[src/rtl/calc_seq_controller.sv]
// Keypad calculator sequencer: builds signed operands from digit strobes, dispatches to add/sub or multiplier, shows result.
// Optional build macro CALC_OVF_CHECK_EN routes signed add/sub overflow to the error state.
module calc_seq_controller #(
  parameter int WIDTH      = 16,
  parameter int MAX_DIGITS = 5,
  parameter int TIMEOUT    = 255
) (
  input  logic             clk,
  input  logic             nRST,
  input  logic             digit_valid,
  input  logic [3:0]       digit,
  input  logic             op_valid,
  input  logic [1:0]       op_code,
  input  logic             neg_toggle,
  input  logic             equal_input,
  input  logic             clear_input,
  output logic [WIDTH-1:0] arith_in1,
  output logic [WIDTH-1:0] arith_in2,
  output logic             add_sub,
  output logic             add_start,
  input  logic [WIDTH-1:0] add_out,
  input  logic             add_finish,
  output logic             mul_start,
  input  logic [WIDTH-1:0] mul_out,
  input  logic             mul_finish,
  output logic [WIDTH-1:0] display_output,
  output logic             complete,
  output logic             error
);
  // state    | meaning
  // ENTER_A  | collecting digits/sign of operand A
  // ENTER_B  | operator latched, collecting operand B
  // DISPATCH | one-cycle start pulse to the selected unit
  // WAIT     | waiting for the selected unit's finish, timer running
  // SHOW     | result displayed, complete high
  // ERR      | timeout or overflow, only clear/reset leaves
  typedef enum logic [2:0] {ENTER_A, ENTER_B, DISPATCH, WAIT, SHOW, ERR} state_t;

  localparam int CW = $clog2(MAX_DIGITS + 1);
  localparam int TW = $clog2(TIMEOUT + 1);
  localparam logic [CW-1:0]    MAX_CNT  = CW'(MAX_DIGITS);
  localparam logic [TW-1:0]    TMO_LAST = TW'(TIMEOUT - 1);
  localparam logic [WIDTH+3:0] MAX_POS  = {5'b0, {(WIDTH-1){1'b1}}};
  localparam logic [1:0] OP_SUB = 2'b01;
  localparam logic [1:0] OP_MUL = 2'b10;
  localparam logic [1:0] OP_RSV = 2'b11;

  state_t           state;
  logic [WIDTH-1:0] mag_a, mag_b;
  logic [CW-1:0]    cnt_a, cnt_b;
  logic             sign_a, sign_b;
  logic [1:0]       op;
  logic [TW-1:0]    timer;

  logic             in_b;
  logic [WIDTH-1:0] cur_mag;
  logic [CW-1:0]    cur_cnt;
  logic [WIDTH+3:0] mag_ext, mag_x10;
  logic [WIDTH-1:0] next_mag;
  logic             digit_legal, digit_ok, op_ok;
  logic [WIDTH-1:0] a_val, b_val, res_abs;
  logic             unit_finish, ovf;
  logic [WIDTH-1:0] unit_out;

  function automatic logic [WIDTH-1:0] signed_val(input logic neg, input logic [WIDTH-1:0] mag);
    return neg ? -mag : mag;
  endfunction

  assign in_b        = (state == ENTER_B);
  assign cur_mag     = in_b ? mag_b : mag_a;
  assign cur_cnt     = in_b ? cnt_b : cnt_a;
  assign mag_ext     = {4'b0, cur_mag};
  // x10 as shift-add; the 4 extra bits let the range check see values past the signed max
  assign mag_x10     = (mag_ext << 3) + (mag_ext << 1) + {{WIDTH{1'b0}}, digit};
  assign next_mag    = mag_x10[WIDTH-1:0];
  assign digit_legal = digit_valid && (digit <= 4'd9);
  assign digit_ok    = digit_legal && (cur_cnt < MAX_CNT) && (mag_x10 <= MAX_POS);
  assign op_ok       = op_valid && (op_code != OP_RSV);
  assign a_val       = signed_val(sign_a, mag_a);
  assign b_val       = signed_val(sign_b, mag_b);
  assign res_abs     = display_output[WIDTH-1] ? -display_output : display_output;
  assign unit_finish = (op == OP_MUL) ? mul_finish : add_finish;
  assign unit_out    = (op == OP_MUL) ? mul_out : add_out;

`ifdef CALC_OVF_CHECK_EN
  logic b_eff_sign;
  assign b_eff_sign = add_sub ? ~arith_in2[WIDTH-1] : arith_in2[WIDTH-1];
  assign ovf = (op != OP_MUL) && (arith_in1[WIDTH-1] == b_eff_sign)
               && (add_out[WIDTH-1] != arith_in1[WIDTH-1]);
`else
  assign ovf = 1'b0;
`endif

  always_ff @(posedge clk) begin
    if (!nRST || clear_input) begin
      state          <= ENTER_A;
      mag_a          <= '0;
      mag_b          <= '0;
      cnt_a          <= '0;
      cnt_b          <= '0;
      sign_a         <= 1'b0;
      sign_b         <= 1'b0;
      op             <= '0;
      timer          <= '0;
      arith_in1      <= '0;
      arith_in2      <= '0;
      add_sub        <= 1'b0;
      add_start      <= 1'b0;
      mul_start      <= 1'b0;
      display_output <= '0;
      complete       <= 1'b0;
      error          <= 1'b0;
    end else begin
      add_start <= 1'b0;
      mul_start <= 1'b0;
      case (state)
        ENTER_A, ENTER_B: begin
          if (equal_input) begin
            if (in_b) begin
              arith_in1 <= a_val;
              arith_in2 <= b_val;
              add_sub   <= (op == OP_SUB);
              add_start <= (op != OP_MUL);
              mul_start <= (op == OP_MUL);
              state     <= DISPATCH;
            end
          end else if (op_ok) begin
            if (!in_b) begin
              op    <= op_code;
              state <= ENTER_B;
            end else if (cnt_b == '0) begin
              op <= op_code;
            end
          end else if (neg_toggle) begin
            if (in_b) begin
              sign_b         <= ~sign_b;
              display_output <= signed_val(~sign_b, mag_b);
            end else begin
              sign_a         <= ~sign_a;
              display_output <= signed_val(~sign_a, mag_a);
            end
          end else if (digit_ok) begin
            if (in_b) begin
              mag_b          <= next_mag;
              cnt_b          <= cnt_b + 1'b1;
              display_output <= signed_val(sign_b, next_mag);
            end else begin
              mag_a          <= next_mag;
              cnt_a          <= cnt_a + 1'b1;
              display_output <= signed_val(sign_a, next_mag);
            end
          end
        end
        DISPATCH: begin
          timer <= '0;
          state <= WAIT;
        end
        WAIT: begin
          if (unit_finish && ovf) begin
            error          <= 1'b1;
            display_output <= '0;
            state          <= ERR;
          end else if (unit_finish) begin
            display_output <= unit_out;
            complete       <= 1'b1;
            state          <= SHOW;
          end else if (timer == TMO_LAST) begin
            error          <= 1'b1;
            display_output <= '0;
            state          <= ERR;
          end else begin
            timer <= timer + 1'b1;
          end
        end
        SHOW: begin
          if (equal_input) begin
            sign_a    <= display_output[WIDTH-1];
            mag_a     <= res_abs;
            arith_in1 <= display_output;
            arith_in2 <= b_val;
            add_sub   <= (op == OP_SUB);
            add_start <= (op != OP_MUL);
            mul_start <= (op == OP_MUL);
            complete  <= 1'b0;
            state     <= DISPATCH;
          end else if (op_ok) begin
            sign_a   <= display_output[WIDTH-1];
            mag_a    <= res_abs;
            cnt_a    <= '0;
            mag_b    <= '0;
            cnt_b    <= '0;
            sign_b   <= 1'b0;
            op       <= op_code;
            complete <= 1'b0;
            state    <= ENTER_B;
          end else if (!neg_toggle && digit_legal) begin
            mag_a          <= {{(WIDTH-4){1'b0}}, digit};
            cnt_a          <= CW'(1);
            sign_a         <= 1'b0;
            mag_b          <= '0;
            cnt_b          <= '0;
            sign_b         <= 1'b0;
            op             <= '0;
            display_output <= {{(WIDTH-4){1'b0}}, digit};
            complete       <= 1'b0;
            state          <= ENTER_A;
          end
        end
        ERR: begin
          error          <= 1'b1;
          display_output <= '0;
          complete       <= 1'b0;
        end
        default: state <= ENTER_A;
      endcase
    end
  end
endmodule

[config.mk]
export PLATFORM = ihp-sg13g2
export DESIGN_NAME = calc_seq_controller
export DESIGN_NICKNAME = d
export VERILOG_FILES = /design/src/rtl/calc_seq_controller.sv
export SDC_FILE = /design/constraint.sdc
export NUM_CORES = 1
export LEC_CHECK = 0
export BUFFER_PORTS_ARGS = -buffer_cell sg13g2_buf_2
export CAP_MARGIN = 20
export CORE_ASPECT_RATIO = 1.2
export CORE_MARGIN = 20
export CORE_UTILIZATION = 39
export CTS_CLUSTER_DIAMETER = 80
export CTS_CLUSTER_SIZE = 4
export DETAILED_ROUTE_END_ITERATION = 8
export SETUP_SLACK_MARGIN = 0.4
export SLEW_MARGIN = 20
export SYNTH_ARGS = -nofsm -noshare
export SYNTH_HDL_FRONTEND = slang
export SYNTH_SLANG_ARGS = --single-unit
[constraint.sdc]
create_clock -name clk -period 6.4 [get_ports clk]
set_clock_uncertainty 0.1 [all_clocks]
set_input_delay 0.32 -clock clk [delete_from_list [all_inputs] [get_ports clk]]
set_output_delay 0.32 -clock clk [all_outputs]
set_load 0.05 [all_outputs]
==> results of run 1 <==
==> cell families after synthesis <==
logic type	share of synthesized area (%)
simple gates	30.9
compound gates	17.9
buf+inv	11.7
xor+xnor	9.83
flops	25.0
mux	4.71
other cells	0.0349
==> critical path, stage by stage, from the launching register on <==
cell and delay [ns]:
dfrbpq_1 0.24, buf_1 0.19, inv_2 0.08, nand2_2 0.04, buf_1 0.18, buf_1 0.23, buf_1 0.23, buf_1 0.22
mux2_1 0.22, mux2_1 0.12, a21oi_1 0.12, a221oi_1 0.11, o21ai_1 0.12, a221oi_1 0.15, a21oi_2 0.11, nand4_1 0.30
o21ai_1 0.31, buf_1 0.23, buf_1 0.19, buf_1 0.18, mux2_1 0.19, nor2_1 0.05
==> power by group <==
part,internal (mW),total (mW),switching (mW)
clock,0.378,0.583,0.204
sequential,0.903,0.908,0.00556
combinational,0.0543,0.157,0.102
==> layer usage <==
| metal | vias to the layer above | part of all wire, % |
|---|---|---|
| Metal1 | 5918 | - |
| Metal2 | 5704 | 49 |
| Metal3 | 580 | 42 |
| Metal4 | 10 | 8.8 |
| Metal5 | - | 0.19 |
==> Yosys cell counts (18+ instances only) <==
master | number | area share, %
a21o_1 | 23 | 1.4
a21oi_1 | 155 | 6.8
a221oi_1 | 28 | 2.0
a22oi_1 | 25 | 1.3
and2_1 | 34 | 1.5
buf_1 | 130 | 4.5
buf_2 | 55 | 2.4
dfrbpq_1 | 106 | 25
inv_1 | 48 | 1.3
mux2_1 | 54 | 4.7
nand2_1 | 149 | 5.2
nand2b_1 | 57 | 2.5
nand3_1 | 52 | 2.3
nand4_1 | 25 | 1.3
nor2_1 | 224 | 7.8
nor2b_1 | 25 | 1.1
nor3_1 | 64 | 2.8
nor4_1 | 18 | 0.94
o21ai_1 | 140 | 6.1
or2_1 | 21 | 0.92
xnor2_1 | 100 | 7.0
xor2_1 | 41 | 2.9
==> flip-flops by register name (all words and copies together) (netlist names), 8 cells and up <==
signal and count:
mag_b 16, timer 8, mag_a 16, display_output 16, arith_in1 16, arith_in2 16
==> final timing paths <==
kind,start,end,slack (ns),cells past startpoint
max,state[1],mag_a[13],2.35,21
min,op_code[0],op[0],0.11,3
max reg2reg,state[1],mag_a[13],2.35,21
min reg2reg,arith_in1[15],arith_in1[15],0.20,2
==> per-stage QoR <==
stage / hold slack [ns] / power [mW]
2_1_floorplan: 0.175 / 1.03
3_3_place_gp: 0.191 / 1.07
3_5_place_dp: 0.197 / 1.07
4_1_cts: 0.0863 / 1.65
5_1_grt: 0.0857 / 1.69
6_report: 0.112 / 1.65
==> area by class of cell <==
type	instances	area, sq um
Fill cell	3411	30300
Tie cell	106	769
Clock buffer	17	749
Timing Repair Buffer	241	1930
Sequential cell	106	5190
Inverter	49	269
Multi-Input combinational cell	1309	13200
Clock inverter	6	32.7
==> summary.md, run 1 <==
| Metric | Value |
|---|---|
| Status | complete, but fails checks |
| Failing checks | fanout limit |
| Pins over their fanout limit | 1 |
| Actual slew at the worst max-slew pin | 0.497 ns |
| Worst vdd ir | 3.27 mV |
| Post-CTS Hold Buffers | 0 |
| Most common cell after layout, fill and taps aside | nor2_1 |
| Port bufs | 99 |
| Commonest cells after routing, fill and taps aside | 224 x nor2_1, 155 x a21oi_1, 149 x nand2_1 |
| Final nets | 1877 |
| Slew HR | 80.2% |
| Synth Register Bits | 106 |
| Post-route cell area | 22100 sq um |
| Share of cells above drive strength 1 | 7.74% |
| Residual DRC | 0 |
| CTS buffer count | 17 |
| YS warnings | 1 |
| Dpl cell area | 21300 sq um |
| Largest net degree at the start of global routing | 17 |
| Syn avg cell area | 12.4 sq um |
| Finished Core Util | 42.2% |
| GRT Metal4 Usage | 0.993% |
| Placed cell count | 1811 |
| Pre-antenna DRT Iters | 5 |
| # H-tree levels | 4 |
| Worst Path Required | 6.48 ns |
| Clock Tree Buf Depth | 2 |
| Post-CTS setup buffer count | 0 |
| Busiest grt layer | Metal2 |
| Max Freq | 247 MHz |
| Metal2 WL | 26.3 mm |
| Metal3 WL | 22.7 mm |
| Number of global-route vias before repair | 11700 |
| Routed via count | 12200 |
| Final setup viols | 0 |
| Sink Count | 106 |
| Period minus WS final | 4.05 ns |
| CP endpoint kind | flip-flop |
| # diodes | 0 |
| Max-slew violation count | 0 |
| Post-DRT Antenna Nets | 0 |
| Routed wl Metal4 | 4.75 mm |
| Area grow syn2layout | 6.25% |
| Tap cells | 0 |
| Primary FF master, synth | dfrbpq_1 |
| GP Congestion | 0.536 |
| Hold Fails Final Rpt | 0 |
| DIE AREA | 73500 sq um |
| Grt Metal2 use | 24.3% |
| Post-route insts no fill | 1834 |
| Post-CTS sizing | 0 |
| Critical Path AT | 4.13 ns |
| Die width | 251 microns |
| Gate Count Post-Synth | 1683 |
| Final Cycle Share | 63.2% |
| CTS tree | built |
| Hold WC Path Type | input pin to flip-flop |
| Initial antenna violation count | 0 |
| Type of origin of the critical path | flip-flop |
| Core Region | 52500 sq um |
| Critical setup path kind | flip-flop to flip-flop |
| First-pass GRT wire length | 81.1 mm |
| Setup TNS | 0 ns |
| Clk slew on worst S/H paths | 0.03 ns |
| Grt Metal3 use | 14.4% |
| Detail Placement HPWL | 44.5 mm |
| Static leakage | 1970 nW |
| Clock latency on the worst-skew pair | 0.31 ns |
| Chip Height | 293 microns |
| Via-per-instance ratio | 6.66 |
| Worst slack, placed | 2.41 ns |
| Starting density of the core | 39.7% |
| Io pins | 100 |
| Root buf cell | buf_8 |
| PD cells | 74.5 nW/um^2 |
| Drt wl/cell | 29.4 microns |
| 1st-iter DRT viols | 973 |
| Synth unique cells | 39 |
| Total GRT Usage | 9.64% |
| Congestion Overflow GR | 0 |
| Number of max-cap violations | 0 |
| Setup WS post-layout | 2.35 ns |
| Cell area after synthesis | 20800 sq um |
| Sequential-to-total area share from yosys stat | 25.0% |
| Crit-path max FO | 8 |
| RSZ-0062 raised after global routing | no |
| Core Rows | 66 |
| Detailed-route wire length | 53.9 mm |
Note: power is estimated with default switching activity, not from simulation.
==> run 2: changes to the inputs <==
- clock period: 6.4 -> 3.82 ns (I/O delays scaled with it)
==> summary.md, run 2 (synthesis gave the netlist of run 1 again) <==
| Metric | Value |
|---|---|
| Port bufs | 99 |
| Type of origin of the critical path | flip-flop |
| Share of cells above drive strength 1 | 8.45% |
| Clock Tree Buf Depth | 2 |
| Tap cells | 0 |
| Final setup viols | 0 |
| Filler cell count | 3422 |
| Total GRT Usage | 9.64% |
| Core Region | 52500 sq um |
| Routed via count | 12300 |
| 1st-iter DRT viols | 1019 |
| Final nets | 1900 |
| Starting density of the core | 39.7% |
| Area of the multi-input gates | 13200 sq um |
| Slew HR | 76.2% |
| # diodes | 0 |
| Static leakage | 1950 nW |
| CTS tree | built |
| Number of max-cap violations | 0 |
| Largest net degree at the start of global routing | 17 |
| Storage cell area | 5190 sq um |
| GP Congestion | 0.535 |
| Hold Fails Final Rpt | 0 |
| Detailed-route wire length | 53.9 mm |
| Congestion Overflow GR | 0 |
| Core Rows | 66 |
| Setup WS post-layout | 0.623 ns |
| DIE AREA | 73500 sq um |
| RSZ-0062 raised after global routing | yes |
| Final Cycle Share | 83.7% |
| Area grow syn2layout | 7.38% |
| Worst Path Required | 3.90 ns |
| Critical setup path kind | flip-flop to flip-flop |
| Actual slew at the worst max-slew pin | 0.596 ns |
| Post-route cell area | 22300 sq um |
| # H-tree levels | 4 |
| Hold_ws | 0.0428 ns |
| Io pins | 100 |
| PD cells | 124 nW/um^2 |
| Failing checks | fanout limit |
| Worst vdd ir | 3.40 mV |
| Crit-path max FO | 8 |
| Via-per-instance ratio | 6.61 |
| Dpl cell area | 21400 sq um |
| Commonest cells after routing, fill and taps aside | 224 x nor2_1, 153 x a21oi_1, 150 x buf_1 |
| Residual DRC | 0 |
| CTS buffer count | 17 |
| Status | complete, but fails checks |
| Clock latency on the worst-skew pair | 0.31 ns |
| Max-slew violation count | 0 |
| Pins over their fanout limit | 1 |
| Critical Path AT | 3.27 ns |
| Sink Count | 106 |
| Pre-antenna DRT Iters | 5 |
| CP endpoint kind | flip-flop |
| Period minus WS final | 3.20 ns |
| Number of global-route vias before repair | 11500 |
| Max Freq | 313 MHz |
| Most common cell after layout, fill and taps aside | nor2_1 |
| Chip Height | 293 microns |
| Drt wl/cell | 29.0 microns |
| Worst slack, placed | 0.334 ns |
| Post-DRT Antenna Nets | 0 |
| Detail Placement HPWL | 44.7 mm |
| Root buf cell | buf_8 |
| Setup TNS | 0 ns |
| Initial antenna violation count | 0 |
| Die width | 251 microns |
| Clk slew on worst S/H paths | 0.03 ns |
| First-pass GRT wire length | 81.0 mm |
| Hold WC Path Type | input pin to flip-flop |
==> run 2: stage by stage <==
step	total power, mW	util, %	instances
2_1_floorplan	1.73	-	1788
3_3_place_gp	1.79	40.9	1824
3_5_place_dp	1.79	40.9	1824
4_1_cts	2.77	42.5	1852
5_1_grt	2.85	42.6	1857
6_report	2.76	42.6	1857
==> run 2: path summary, 6_finish.rpt <==
path / startpoint / end / slack, ns / depth (start not counted)
max: state[0] / cnt_b[2] / 0.62 / 16
min: nRST / op[0] / 0.04 / 3
max reg2reg: state[0] / cnt_b[2] / 0.62 / 16
min reg2reg: timer[0] / timer[0] / 0.20 / 2
==> run 2: repair_timing <==
action,4_1_cts,5_1_grt
hold endpoints to repair,3,0
setup buffers,2,5
pin swaps,1,8
endpoints found under the setup margin,10,38
hold buffers,3,0
gates cloned,0,0
gates resized for setup,1,9
==> run 2: where the power goes <==
group / internal (mW) / switching (mW)
registers: 1.51 / 0.00911
logic: 0.0945 / 0.171
clock network: 0.633 / 0.343
==> run 2: cell type report <==
| cell class | instances | share of cell area [%] |
|---|---|---|
| tie | 106 | 3.44 |
| clock buffer | 17 | 3.35 |
| timing repair buffer | 264 | 9.60 |
| multi-input combinational | 1309 | 59.0 |
| sequential | 106 | 23.2 |
| inverter | 49 | 1.20 |
| clock inverter | 6 | 0.146 |
==> run 2: worst max-delay path, stage by stage, from the launching register on <==
cell,delay (ns)
dfrbpq_1,0.23
nor2b_2,0.17
nand2_2,0.19
buf_1,0.20
nor3_1,0.14
a22oi_1,0.18
o21ai_1,0.23
or3_1,0.23
a21o_1,0.15
a21oi_1,0.09
nor3_2,0.14
nand4_1,0.28
a21oi_2,0.17
buf_2,0.18
buf_1,0.15
nand4_1,0.13
a21oi_1,0.10
==> run 2: metal layers <==
metal   GRT usage [%]  routed length (microns)
Metal2           24.7                    26200
Metal3           14.3                    22600
Metal4          0.763                     5100
Metal5              0                       62
==> run 3: changes to the inputs <==
- clock period: 3.82 -> 2.8 ns (I/O delays scaled with it)
==> summary.md, run 3 (synthesis gave the netlist of run 1 again) <==
| Metric | Value |
|---|---|
| Max Freq | 340 MHz |
| Routed wl Metal4 | 5.56 mm |
| Metal2 WL | 28.5 mm |
| Filler cell count | 3250 |
| Final setup viols | 22 |
| Post-route insts no fill | 2067 |
| Core Region | 52500 sq um |
| Post-DRT Antenna Nets | 0 |
| Congestion Overflow GR | 0 |
| Post-route cell area | 25200 sq um |
| Core Rows | 66 |
| RSZ-0062 raised after global routing | yes |
| Tap cells | 0 |
| Total GRT Usage | 10.3% |
| Pre-antenna DRT Iters | 5 |
| Commonest cells after routing, fill and taps aside | 282 x buf_1, 206 x nor2_1, 140 x o21ai_1, 140 x buf_2, 137 x nand2_1 |
| Largest net degree at the start of global routing | 17 |
| # H-tree levels | 4 |
| Hold WC Path Type | input pin to flip-flop |
| Chip Height | 293 microns |
| CTS buffer count | 17 |
| Root buf cell | buf_8 |
| Share of cells above drive strength 1 | 15.1% |
| Worst Path Required | 2.88 ns |
| Static leakage | 1820 nW |
| Hold_ws | 0.0182 ns |
| Crit-path max FO | 8 |
| Worst path slowest cell | o21ai_1 |
| Setup TNS | -1.55 ns |
| Chain of cells forming the critical path | nand2b_2, buf_8, buf_16, o21ai_1, buf_1, nand2_1, mux2_1, a21oi_2, a221oi_1, o21ai_1, buf_1, a21oi_1, or3_1, nand4_1, buf_2, o21ai_1, buf_2, buf_8, buf_16, nand2b_1, a21oi_2 |
| CTS tree | built |
| CP endpoint kind | flip-flop |
| Worst R2R End | mag_a[9] |
| Sink Count | 106 |
| Residual DRC | 0 |
| Critical Path AT | 3.02 ns |
| Pins over their fanout limit | 1 |
| Detailed-route wire length | 57.9 mm |
| # diodes | 0 |
| DIE AREA | 73500 sq um |
| Worst vdd ir | 4.82 mV |
| Port bufs | 99 |
| Clock Tree Buf Depth | 2 |
| Critical setup path kind | flip-flop to flip-flop |
| Drt wl/cell | 28.0 microns |
| Area grow syn2layout | 21.0% |
| Failing checks | fanout limit, setup timing |
| Clock latency on the worst-skew pair | 0.31 ns |
| Io pins | 100 |
| Dpl cell area | 22700 sq um |
| Worst r2r src | state[2] |
| Routed via count | 13100 |
| Clk slew on worst S/H paths | 0.03 ns |
| Final Cycle Share | 105% |
| Starting density of the core | 39.7% |
| GP Congestion | 0.557 |
| Number of global-route vias before repair | 12400 |
| Initial antenna violation count | 0 |
| Reg2Reg Depth | 21 |
| Via-per-instance ratio | 6.35 |
| Type of origin of the critical path | flip-flop |
| PD cells | 153 nW/um^2 |
| Die width | 251 microns |
| First-pass GRT wire length | 86.5 mm |
| Actual slew at the worst max-slew pin | 0.470 ns |
| Reg2reg setup slack | -0.14 ns |
| Most frequent CP cell | o21ai_1 |
| Worst Setup EP | mag_a[9] |
| Status | complete, but fails checks |
| Finished Core Util | 48.0% |
| Tot Pwr | 3.87 mW |
| Detail Placement HPWL | 46.6 mm |
| Hold Fails Final Rpt | 0 |
| Max-slew violation count | 0 |
| Slew HR | 81.2% |
| Crit-path max cell delay | 0.20 ns |
| Critical Path Source | state[2] |
| Number of max-cap violations | 0 |
| Worst slack, placed | -0.180 ns |
| Setup WS post-layout | -0.139 ns |
| Final nets | 2110 |
| Period minus WS final | 2.94 ns |
| Most common cell after layout, fill and taps aside | buf_1 |
| Placed cell count | 1943 |
| Metal3 WL | 23.8 mm |
| 1st-iter DRT viols | 1041 |
[run 3: worst max-delay path, delay by kind of cell, from the launching register on]
family | cells | cell delay (ns)
DFF | 1 | 0.19
muxes | 1 | 0.16
buffers and inverters | 8 | 0.89
AOI/OAI and AO/OA | 7 | 0.85
and+or+nand+nor | 5 | 0.59
[run 3: where the power goes]
| group | internal [mW] | switching, mW | total, mW |
|---|---|---|---|
| Sequential | 2.06 | 0.0125 | 2.08 |
| Clock | 0.863 | 0.473 | 1.34 |
| Combinational | 0.191 | 0.260 | 0.452 |
[run 3: how the worst min path moves through the flow]
stage	startpoint	to	slack, ns	cells past startpoint
finish	clear_input	mag_b[3]	0.02	3
global route	clear_input	mag_b[3]	0.02	3
CTS	equal_input	state[1]	0.003	3
detailed placement	arith_in1[11]	arith_in1[11]	0.19	2
global placement	timer[0]	timer[0]	0.19	2
floorplan	op_code[0]	op[0]	0.15	2
[run 3: routing by layer]
layer   share of wire (%)  GRT usage, %
Metal2                 49          26.3
Metal3                 41          15.1
Metal4                9.6         0.851
Metal5               0.12             0
[run 3: area by class of cell]
cell class	count	area, sq um	share of cell area [%]
clock buffers	17	749	2.98
tie cells	106	769	3.05
clock inverters	6	32.7	0.130
flip-flops and latches	106	5210	20.7
repair buffers	474	4640	18.4
inverters	49	272	1.08
multi-input cells	1309	13500	53.6
[run 3: repair_timing]
action | CTS | global route
gates cloned | 0 | 0
pin swaps | 41 | 60
endpoints found under the hold margin | 3 | 0
setup buffers | 70 | 28
resized for setup | 92 | 51
endpoints found under the setup margin | 54 | 57
hold buffers | 3 | 0
